**config.mk**
```make
export PLATFORM = asap7
export DESIGN_NAME = mult_cpa_stage
export DESIGN_NICKNAME = d
export VERILOG_FILES = /design/src/rtl/mult_cpa_stage.sv
export SDC_FILE = /design/constraint.sdc
export NUM_CORES = 1
export LEC_CHECK = 0
export CAP_MARGIN = 10
export CORE_AREA = 1 1 18.9 19.1
export CORNER = WC
export CTS_BUF_LIST = BUFx8_ASAP7_75t_R
export DETAILED_ROUTE_END_ITERATION = 7
export DIE_AREA = 0 0 19.9 20.1
export DONT_BUFFER_PORTS = 1
export HOLD_SLACK_MARGIN = 6.0
export PLACE_DENSITY = 0.71
export SYNTH_ARGS = -nofsm -noshare
export SYNTH_HDL_FRONTEND = slang
export SYNTH_SLANG_ARGS = --single-unit
```
**constraint.sdc**
```tcl
# times in ps, capacitances in fF
create_clock -name i_clk -period 830 [get_ports i_clk]
set_input_delay 207.5 -clock i_clk [delete_from_list [all_inputs] [get_ports i_clk]]
set_output_delay 207.5 -clock i_clk [all_outputs]
set_load 2 [all_outputs]
```
**src/rtl/mult_cpa_stage.sv**
```systemverilog
// Final carry-propagate stage of the 32b multiplier: resolves the CSA {sum, carry} pair
// into a 64b product over two stages (low half, then high half). Optional macro: MULT_CPA_FLUSH_EN.
module mult_cpa_stage #(
  parameter int TAG_W = 5
) (
  input  logic             i_clk,
  input  logic             i_rst_n,
  input  logic             i_valid,
  output logic             o_ready,
  input  logic [63:0]      i_sum,
  input  logic [63:0]      i_carry,
  input  logic [1:0]       i_op,
  input  logic [TAG_W-1:0] i_tag,
  output logic             o_valid,
  input  logic             i_ready,
  output logic [31:0]      o_result,
  output logic [TAG_W-1:0] o_tag
`ifdef MULT_CPA_FLUSH_EN
  ,
  input  logic             i_flush
`endif
);

  // Handshake: a transfer happens on any edge where valid & ready are both high;
  // a producer holds valid and data stable until that edge, and ready never
  // looks at the valid it is paired with.

  logic             s1_valid;
  logic             s2_valid;
  logic [31:0]      s1_lo;
  logic             s1_c32;
  logic [31:0]      s1_sum_hi;
  logic [31:0]      s1_carry_hi;
  logic [1:0]       s1_op;
  logic [TAG_W-1:0] s1_tag;

  logic             flush;
  logic             accept;
  logic             s1_adv;
  logic [32:0]      lo_sum;
  logic [31:0]      hi_sum;

`ifdef MULT_CPA_FLUSH_EN
  assign flush = i_flush;
`else
  assign flush = 1'b0;
`endif

  assign o_ready = (!s1_valid || !s2_valid || i_ready) && !flush;
  assign accept  = i_valid && o_ready;
  assign s1_adv  = s1_valid && (!s2_valid || i_ready) && !flush;
  assign o_valid = s2_valid;

  assign lo_sum = {1'b0, i_sum[31:0]} + {1'b0, i_carry[31:0]};
  // Carry out of bit 63 falls off the 32b sum by construction.
  assign hi_sum = s1_sum_hi + s1_carry_hi + {31'd0, s1_c32};

  always_ff @(posedge i_clk or negedge i_rst_n) begin
    if (!i_rst_n) begin
      s1_valid    <= 1'b0;
      s1_lo       <= '0;
      s1_c32      <= 1'b0;
      s1_sum_hi   <= '0;
      s1_carry_hi <= '0;
      s1_op       <= '0;
      s1_tag      <= '0;
    end else if (flush) begin
      s1_valid <= 1'b0;
    end else if (accept) begin
      s1_valid    <= 1'b1;
      s1_lo       <= lo_sum[31:0];
      s1_c32      <= lo_sum[32];
      s1_sum_hi   <= i_sum[63:32];
      s1_carry_hi <= i_carry[63:32];
      s1_op       <= i_op;
      s1_tag      <= i_tag;
    end else if (s1_adv) begin
      s1_valid <= 1'b0;
    end
  end

  always_ff @(posedge i_clk or negedge i_rst_n) begin
    if (!i_rst_n) begin
      s2_valid <= 1'b0;
      o_result <= '0;
      o_tag    <= '0;
    end else if (flush) begin
      s2_valid <= 1'b0;
    end else if (s1_adv) begin
      s2_valid <= 1'b1;
      o_result <= (s1_op == 2'b00) ? s1_lo : hi_sum;
      o_tag    <= s1_tag;
    end else if (i_ready) begin
      s2_valid <= 1'b0;
    end
  end

endmodule

```
==> impl_metrics.yaml, run 1 <==
critical_path:
  cp_max_fo: 5
  worstSetupEndpointType: "flip-flop"
  regToRegSetupSlack_ps: 157
  rr_worst_depth: 12
  reg2reg_from: "s1_c32"
  critPathArrivalTime_ps: 726
  path_class: "reg -> reg"
  start_kind: "flip-flop"
  reg2reg_to: "o_result[30]"
  worstPathRequired_ps: 884
timing:
  clock.fmax_mhz: 1490
  fin_crit_sh_pct: 81.0
  period_needed_ps: 673
  finClkSkew_ps: 7.56
  tns_ps: 0
  whs_ps: 82.4
  rsz0062_at_grt: "false"
  hold_violations: 0
  relSlewSlack_pct: 21.3
  slew_violations: 0
  setup_viol: 0
  tightest_slew_ps: 252
floorplanning:
  start_util_pct: 49.6
  coreArea_um2: 319
  chipWidth_um: 19.9
  dieArea_um2: 400
  die_y_um: 20.1
  row_count: 66
  io_pins: 178
clock_network:
  cts_setup_buffers: 0
  cts_hold_buf: 0
  root_buffer: "BUFx8"
  cts_tree: "built"
  numCtsBuffers: 17
  clk_pin_slew_ps: 26
  cts_resized: 0
  htree_levels: 4
  clk_path_buf_depth: 2
  cts_sinks: 143
  clock_latency_ps: 94
hold_path:
  hold_depth: 1
  min_from: "o_result[19]"
  holdPathEnd: "o_result[19]"
  hp-class: "reg -> reg"
synthesis:
  syn_avg_cell_area_um2: 0.137
  synth_comb_area_leader: "compound AO/OA/AOI/OAI gates"
  synth_flop_cell: "DFFASRHQNx1"
  synth_warnings: 1
  synth-async-reset-ratio_pct: 100
  synth_compound_area_share_pct: 22.9
  syn_area_um2: 158
  synthXorXnorAreaFrac_pct: 11.4
  yosysSeqAreaShare_pct: 34.3
  netlist_instances: 1157
  ys_seq_elements: 143
  yosys.area_share.simple_pct: 22.1
  synth_fa_ha_area_share_pct: 4.13
  ys_types: 43
finish:
  n_fill_cell: 1730
  num-nets-final: 1413
  drive_above_1_share_pct: 30.8
  n_antenna_cell: 0
  area_growth_pct: 7.23
  finalNonFillerCells: 1416
routing:
  vias: 10900
  antenna_left: 0
  drtIter0Drc: 321
  vias_per_cell: 7.70
  avgRoutedWirePerCell_um: 2.43
  first_pass_iters: 4
  drcViolationCount: 0
  drt-total-wl_um: 3430
pwr:
  ir_drop_uv: 1280
  leakage_nw: 1490
  powerDensity_nw_per_um2: 3640
placement:
  placedCellCount: 1384
  gp_congestion: 0.581
  hpwl_um: 2690
  numPortBuffers: 0
global_routing:
  grt_first_pass_wirelength_um: 5200
  globalRouteOverflowTotal: 0
  track_usage_pct: 10.4
  grt_start_max_net_pins: 144
  grt_pass1_vias: 9829
run_status:
  status: "complete, no violations"
flow_run:
  cap_violations: 0
==> sequential cells by signal (all words and copies together) (netlist names) <==
name / count
o_valid: 1
o_tag: 5
s1_valid: 1
s1_lo: 32
s1_tag: 5
o_result: 32
s1_c32: 1
s1_carry_hi: 32
s1_op: 2
s1_sum_hi: 32
==> worst max-delay path, stage by stage, from the launching register on <==
cell         delay [ps]
DFFASRHQNx1         103
INVx1                32
FAx1                 40
INVx1                30
FAx1                 48
MAJx2                56
MAJx2                45
OA21x2               45
OAI22x1              51
AO21x1               53
AO221x1              48
XNOR2x2              55
AOI221x1             22
==> power breakdown <==
group	internal, mW	total, mW	switching [mW]	leakage [nW]
Combinational	0.132	0.265	0.132	1060
Sequential	0.189	0.222	0.0328	351
Clock	0.0620	0.130	0.0674	78.6
Total	0.383	0.616	0.232	1490
==> layout make-up <==
cell class,instances,area (um^2),area share (%)
sequential,143,54.2,32.0
tap,132,3.85,2.27
inverter,80,3.50,2.07
multi-input combinational,874,95.7,56.5
clock buffer,17,2.97,1.76
clock inverter,15,1.79,1.06
timing repair buffer,12,1.04,0.611
tie,143,6.25,3.69
==> per-layer routing <==
metal / routed length (um) / track usage [%] / vias up
M5: 174 / 3.73 / 2
M6: 0 / 0 / 0
M4: 367 / 3.80 / 121
M3: 1670 / 20.5 / 631
M2: 1230 / 22.9 / 6091
M7: 0 / 0 / -
M1: - / - / 4054
==> layout by cell type, fill, tap and decap left out, drive strengths merged <==
master     instances
AO21             146
DFFASRHQN        143
TIEHI            143
INV               93
NAND2             91
AND2              80
NOR2              80
XOR2              74
AND3              64
OA21              49
MAJ               45
XNOR2             38
OA211             31
BUF               29
AOI21             25
OR2               22
AO221             21
OAI21             15
OR3               14
OR4               12
OAI22             11
AND4              11
NAND3              8
AOI211             8
AOI221             7
OA22               3
AO211              3
FA                 3
AOI22              2
OA31               2
NOR3               2
AO32               2
CKINVDC            2
AO31               1
AO222              1
OR5                1
AND5               1
AO22               1
==> logic make-up after synthesis <==
logic type,Yosys count
simple gates,386
compound gates,328
flops,143
buf+inv,139
xor+xnor,112
fa+ha+maj,48
other cells,1
==> synth_stat cells (11+ instances only) <==
library cell,n,share of area [%]
AND2x2,80,4.4
AND3x1,64,3.5
AO21x1,146,8.1
AO221x1,17,1.6
AOI21x1,25,1.8
BUFx2,57,2.6
DFFASRHQNx1,143,34
INVx1,80,2.2
MAJx2,45,3.7
NAND2x1,91,5.0
NOR2x1,80,4.4
OA211x2,31,2.3
OA21x2,49,3.2
OAI21x1,15,1.1
OAI22x1,11,1.0
OR2x2,21,1.2
OR3x1,14,0.78
OR4x1,11,0.71
XNOR2x2,38,3.9
XOR2x2,70,7.1
==> per-stage QoR <==
stage	power [mW]	worst slack, ps	utilization [%]	area, um^2
after floorplan	0.459	173	-	164
after global placement	0.487	168	51.7	165
after detailed placement	0.488	162	51.7	165
after CTS	0.618	155	53.2	169
after global routing	0.638	138	53.2	169
final	0.616	157	53.2	169
==> worst max path at each step <==
| stage | start | endpoint | depth (start not counted) |
|---|---|---|---|
| floorplan | i_carry[18] | s1_lo[30] | 10 |
| global placement | s1_c32 | o_result[30] | 12 |
| detailed placement | s1_c32 | o_result[30] | 12 |
| CTS | s1_c32 | o_result[30] | 12 |
| global route | s1_c32 | o_result[30] | 12 |
| finish | s1_c32 | o_result[30] | 12 |
Note: power is estimated with default switching activity, not from simulation.
==> inputs of run 2 (changes only) <==
Settings changed: PLACE_DENSITY 0.71 to 0.74.
Clock period 830 ps to 580 ps, I/O delays scaled along.
==> impl_metrics.yaml, run 2 (synthesis gave the netlist of run 1 again) <==
critical_path:
  cp_max_fo: 5
  start_kind: "flip-flop"
  path_class: "reg -> reg"
  worstSetupEndpointType: "flip-flop"
  worstPathRequired_ps: 635
  critPathArrivalTime_ps: 670
routing:
  vias: 11200
  drt-total-wl_um: 3560
  avgRoutedWirePerCell_um: 2.43
  antenna_left: 0
  vias_per_cell: 7.66
  drtIter0Drc: 280
  first_pass_iters: 4
  drcViolationCount: 0
pwr:
  ir_drop_uv: 1570
  leakage_nw: 1540
  powerDensity_nw_per_um2: 5160
hold_path:
  hp-class: "in -> async"
global_routing:
  track_usage_pct: 10.8
  globalRouteOverflowTotal: 0
  grt_start_max_net_pins: 144
  grt_pass1_vias: 10200
  grt_first_pass_wirelength_um: 5390
finish:
  fin_util_pct: 54.3
  num-nets-final: 1466
  n_antenna_cell: 0
  drive_above_1_share_pct: 33.6
  final_common_cell: "AO21x1"
  finalNonFillerCells: 1468
  area_growth_pct: 9.56
  n_fill_cell: 1649
  final_cell_mix: "AO21x1 (146), DFFASRHQNx1 (143), TIEHIx1 (143), NAND2x1 (91)"
clock_network:
  numCtsBuffers: 17
  clk_path_buf_depth: 2
  root_buffer: "BUFx8"
  clk_pin_slew_ps: 26
  clock_latency_ps: 95
  cts_tree: "built"
  htree_levels: 4
  cts_sinks: 143
flow_run:
  cap_violations: 0
timing:
  setup_viol: 19
  rsz0062_at_grt: "true"
  slew_violations: 0
  tightest_slew_ps: 266
  period_needed_ps: 615
  fin_crit_sh_pct: 106
  clock.fmax_mhz: 1630
  hold_violations: 0
  finClkSkew_ps: 7.92
  worst_slack_ps: -35.1
  relSlewSlack_pct: 16.9
floorplanning:
  row_count: 66
  io_pins: 178
  chipWidth_um: 19.9
  coreArea_um2: 319
  start_util_pct: 49.6
  dieArea_um2: 400
  die_y_um: 20.1
placement:
  hpwl_um: 2820
  numPortBuffers: 0
  gp_congestion: 0.605
  placedCellCount: 1435
run_status:
  status: "finished, violations left"
  violations: "setup timing"
run 2: cell count changes in the layout (fill, tap and decap cells not counted), moves of 2 or more:
cell,change
BUFx3,+3
INVx1,-2
BUFx5,-2
BUFx2,+50
BUFx6f,+2
INVx5,+3
INVx6,-4
INVx2,+3
INVx3,-2
run 2: path summary, 6_finish.rpt:
path,cells past startpoint,end,slack [ps],startpoint
worst max-delay path,12,o_result[30],-35,s1_c32
worst min-delay path,0,s1_sum_hi[8],20,i_rst_n
worst max register to register,12,o_result[30],-35,s1_c32
worst min register to register,1,o_result[19],83,o_result[19]
max in group asynchronous,0,o_result[29],478,i_rst_n
min in group i_clk,1,o_valid,37,i_ready
run 2: cell type report:
cell class              instances  area [um^2]  share of cell area, %
multi-input cells             874         95.7                   55.3
flip-flops and latches        143         54.2                   31.3
tie cells                     143         6.25                   3.61
repair buffers                 65         5.00                   2.89
well taps                     132         3.85                   2.22
inverters                      80         3.53                   2.04
clock buffers                  18         3.15                   1.82
clock inverters                13         1.31                  0.758
run 2: power breakdown:
group          internal [mW]  leakage [nW]  total [mW]  switching (mW)
Sequential             0.270           351       0.314          0.0431
Combinational          0.199          1120       0.398           0.199
Clock                 0.0905          76.9       0.182          0.0913
Total                  0.559          1540       0.894           0.333
run 2: worst max-delay path: stages, from the launching register on:
cell and delay [ps]:
DFFASRHQNx1 101, INVx2 23, FAx1 36, INVx1 30
FAx1 35, MAJx2 50, MAJx2 44, OA21x2 40
OAI22x1 45, AO21x1 51, AO221x1 44, XNOR2x2 55
AOI221x1 22
run 2: stage by stage:
stage | power [mW] | setup WS [ps] | instance area, um^2 | hold WS (ps) | setup TNS, ps
2_1_floorplan | 0.656 | -25.7 | 164 | 79.0 | -65.3
4_1_cts | 0.895 | -39.9 | 173 | 21.6 | -387
5_1_grt | 0.924 | -54.6 | 173 | 14.3 | -735
6_report | 0.894 | -35.1 | 173 | 19.9 | -316
3_3_place_gp | 0.710 | -36.8 | 168 | 82.9 | -263
3_5_place_dp | 0.712 | -50.5 | 168 | 83.8 | -489
run 2: routing by layer:
layer | vias up | global-route usage [%] | routed length [um]
M4 | 127 | 3.85 | 406
M1 | 4160 | - | -
M7 | - | 0 | 0
M3 | 714 | 21.7 | 1750
M5 | 0 | 3.60 | 170
M2 | 6240 | 23.5 | 1240
M6 | 0 | 0 | 0
run 2: what timing repair did:
action,in CTS,in global routing
hold buffers,0,0
resized for setup,1,1
hold endpoints to repair,0,0
pin swaps,10,9
setup endpoints to repair,20,23
setup buffers,2,0
==> inputs of run 3 (changes only) <==
Settings changed: CTS_CLUSTER_SIZE set to 28, PLACE_DENSITY 0.74 to 0.75.
==> impl_metrics.yaml, run 3 (synthesis gave the netlist of run 1 again) <==
placement:
  gp_congestion: 0.616
  numPortBuffers: 0
  placedCellCount: 1433
  hpwl_um: 2820
  pre_cts_slack_ps: -41.3
timing:
  relSlewSlack_pct: 21.4
  worst_slack_ps: -36.1
  slew_violations: 0
  fin_crit_sh_pct: 106
  setup_viol: 18
  period_needed_ps: 616
  clock.fmax_mhz: 1620
  finClkSkew_ps: 6.89
  tightest_slew_ps: 252
  rsz0062_at_grt: "true"
  hold_violations: 0
routing:
  vias_per_cell: 7.74
  drt-total-wl_um: 3570
  top_layer: "M6"
  drcViolationCount: 0
  drtIter0Drc: 324
  vias: 11400
  drt-m2-wl_um: 1230
  first_pass_iters: 4
  wl_m3_um: 1700
  avgRoutedWirePerCell_um: 2.43
  antenna_left: 0
  wl_m4_um: 434
finish:
  fin_util_pct: 54.4
  final_cell_mix: "AO21x1 (145), DFFASRHQNx1 (143), TIEHIx1 (143), NAND2x1 (91)"
  num-nets-final: 1464
  multiInputGateArea_um2: 95.8
  drive_above_1_share_pct: 33.7
  area_growth_pct: 9.79
  finalNonFillerCells: 1467
  n_fill_cell: 1655
  layout.area.seq_um2: 54.2
  n_antenna_cell: 0
  final_common_cell: "AO21x1"
clock_network:
  clk_pin_slew_ps: 27
  htree_levels: 4
  clock_latency_ps: 94
  root_buffer: "BUFx8"
  cts_sinks: 143
  clk_path_buf_depth: 2
  cts_tree: "built"
  numCtsBuffers: 17
critical_path:
  reg2reg_to: "o_result[30]"
  regToRegSetupSlack_ps: -36
  cp_max_fo: 4
  worstPathRequired_ps: 635
  worstSetupEndpointType: "flip-flop"
  start_kind: "flip-flop"
  reg2reg_from: "s1_c32"
  rr_worst_depth: 12
  critPathArrivalTime_ps: 672
  path_class: "reg -> reg"
global_routing:
  track_usage_pct: 10.9
  globalRouteOverflowTotal: 0
  grt_pass1_vias: 10300
  grt_first_pass_wirelength_um: 5460
  grt_start_max_net_pins: 144
run_status:
  status: "finished, violations left"
  violations: "setup timing"
floorplanning:
  die_y_um: 20.1
  row_count: 66
  dieArea_um2: 400
  chipWidth_um: 19.9
  start_util_pct: 49.6
  coreArea_um2: 319
  io_pins: 178
pwr:
  leakage_nw: 1550
  powerDensity_nw_per_um2: 5210
  ir_drop_uv: 2210
  total_power_mw: 0.903
hold_path:
  hp-class: "in -> async"
flow_run:
  cap_violations: 0
==> run 3: cell types whose count changed in the layout (fill, tap and decap cells not counted) <==
cell	delta
BUFx2	-3
INVx2	-1
INVx6	+3
INVx5	-4
INVx3	+1
AO21x2	+1
AO21x1	-1
BUFx3	-1
INVx1	-1
BUFx6f	-1
INVx4	+2
CKINVDCx6p67	+1
BUFx5	+3
==> run 3: critical path: stages (launching register included) <==
cell and delay [ps]:
DFFASRHQNx1 100, INVx2 22, FAx1 37, INVx1 29, FAx1 34, MAJx2 49, MAJx2 44, OA21x2 40
OAI22x1 40, AO21x1 57, AO221x1 46, XNOR2x2 55, AOI221x1 24
==> run 3: where the power goes <==
group | switching, mW | internal [mW]
logic | 0.198 | 0.199
registers | 0.0433 | 0.270
clock network | 0.0979 | 0.0929
==> run 3: through the flow <==
step | hold slack (ps) | setup TNS [ps] | area [um^2]
6_report | 27.3 | -307 | 173
5_1_grt | 18.1 | -702 | 173
4_1_cts | 22.4 | -291 | 173
3_5_place_dp | 83.4 | -343 | 168
3_3_place_gp | 83.1 | -257 | 168
2_1_floorplan | 79.0 | -65.3 | 164
==> run 3: worst max-delay path by stage <==
stage	endpoint	from	cells after the start
after floorplan	o_result[30]	s1_c32	12
after global placement	o_result[16]	s1_sum_hi[0]	13
after CTS	o_result[30]	s1_c32	12
after global routing	o_result[16]	s1_c32	13
after detailed placement	o_result[30]	s1_sum_hi[0]	12
final	o_result[30]	s1_c32	12
==> run 3: repair_timing <==
item,4_1_cts,5_1_grt
resized for setup,3,2
setup buffers,1,1
hold buffers,0,0
setup endpoints to repair,19,23
pin swaps,13,6
==> run 3: routing by layer <==
layer	vias to the layer above	track usage, %
M1	4156	-
M2	6354	24.2
M3	714	21.2
M4	126	3.92
M5	5	4.24
M6	0	0
M7	-	0
==> run 3: final cells by class <==
class                           instances  area share (%)
Inverter                               80            2.03
Clock inverter                         14            1.01
Sequential cell                       143            31.3
Tap cell                              132            2.22
Timing Repair Buffer                   63            2.83
Clock buffer                           18            1.82
Multi-Input combinational cell        874            55.2
Tie cell                              143            3.61
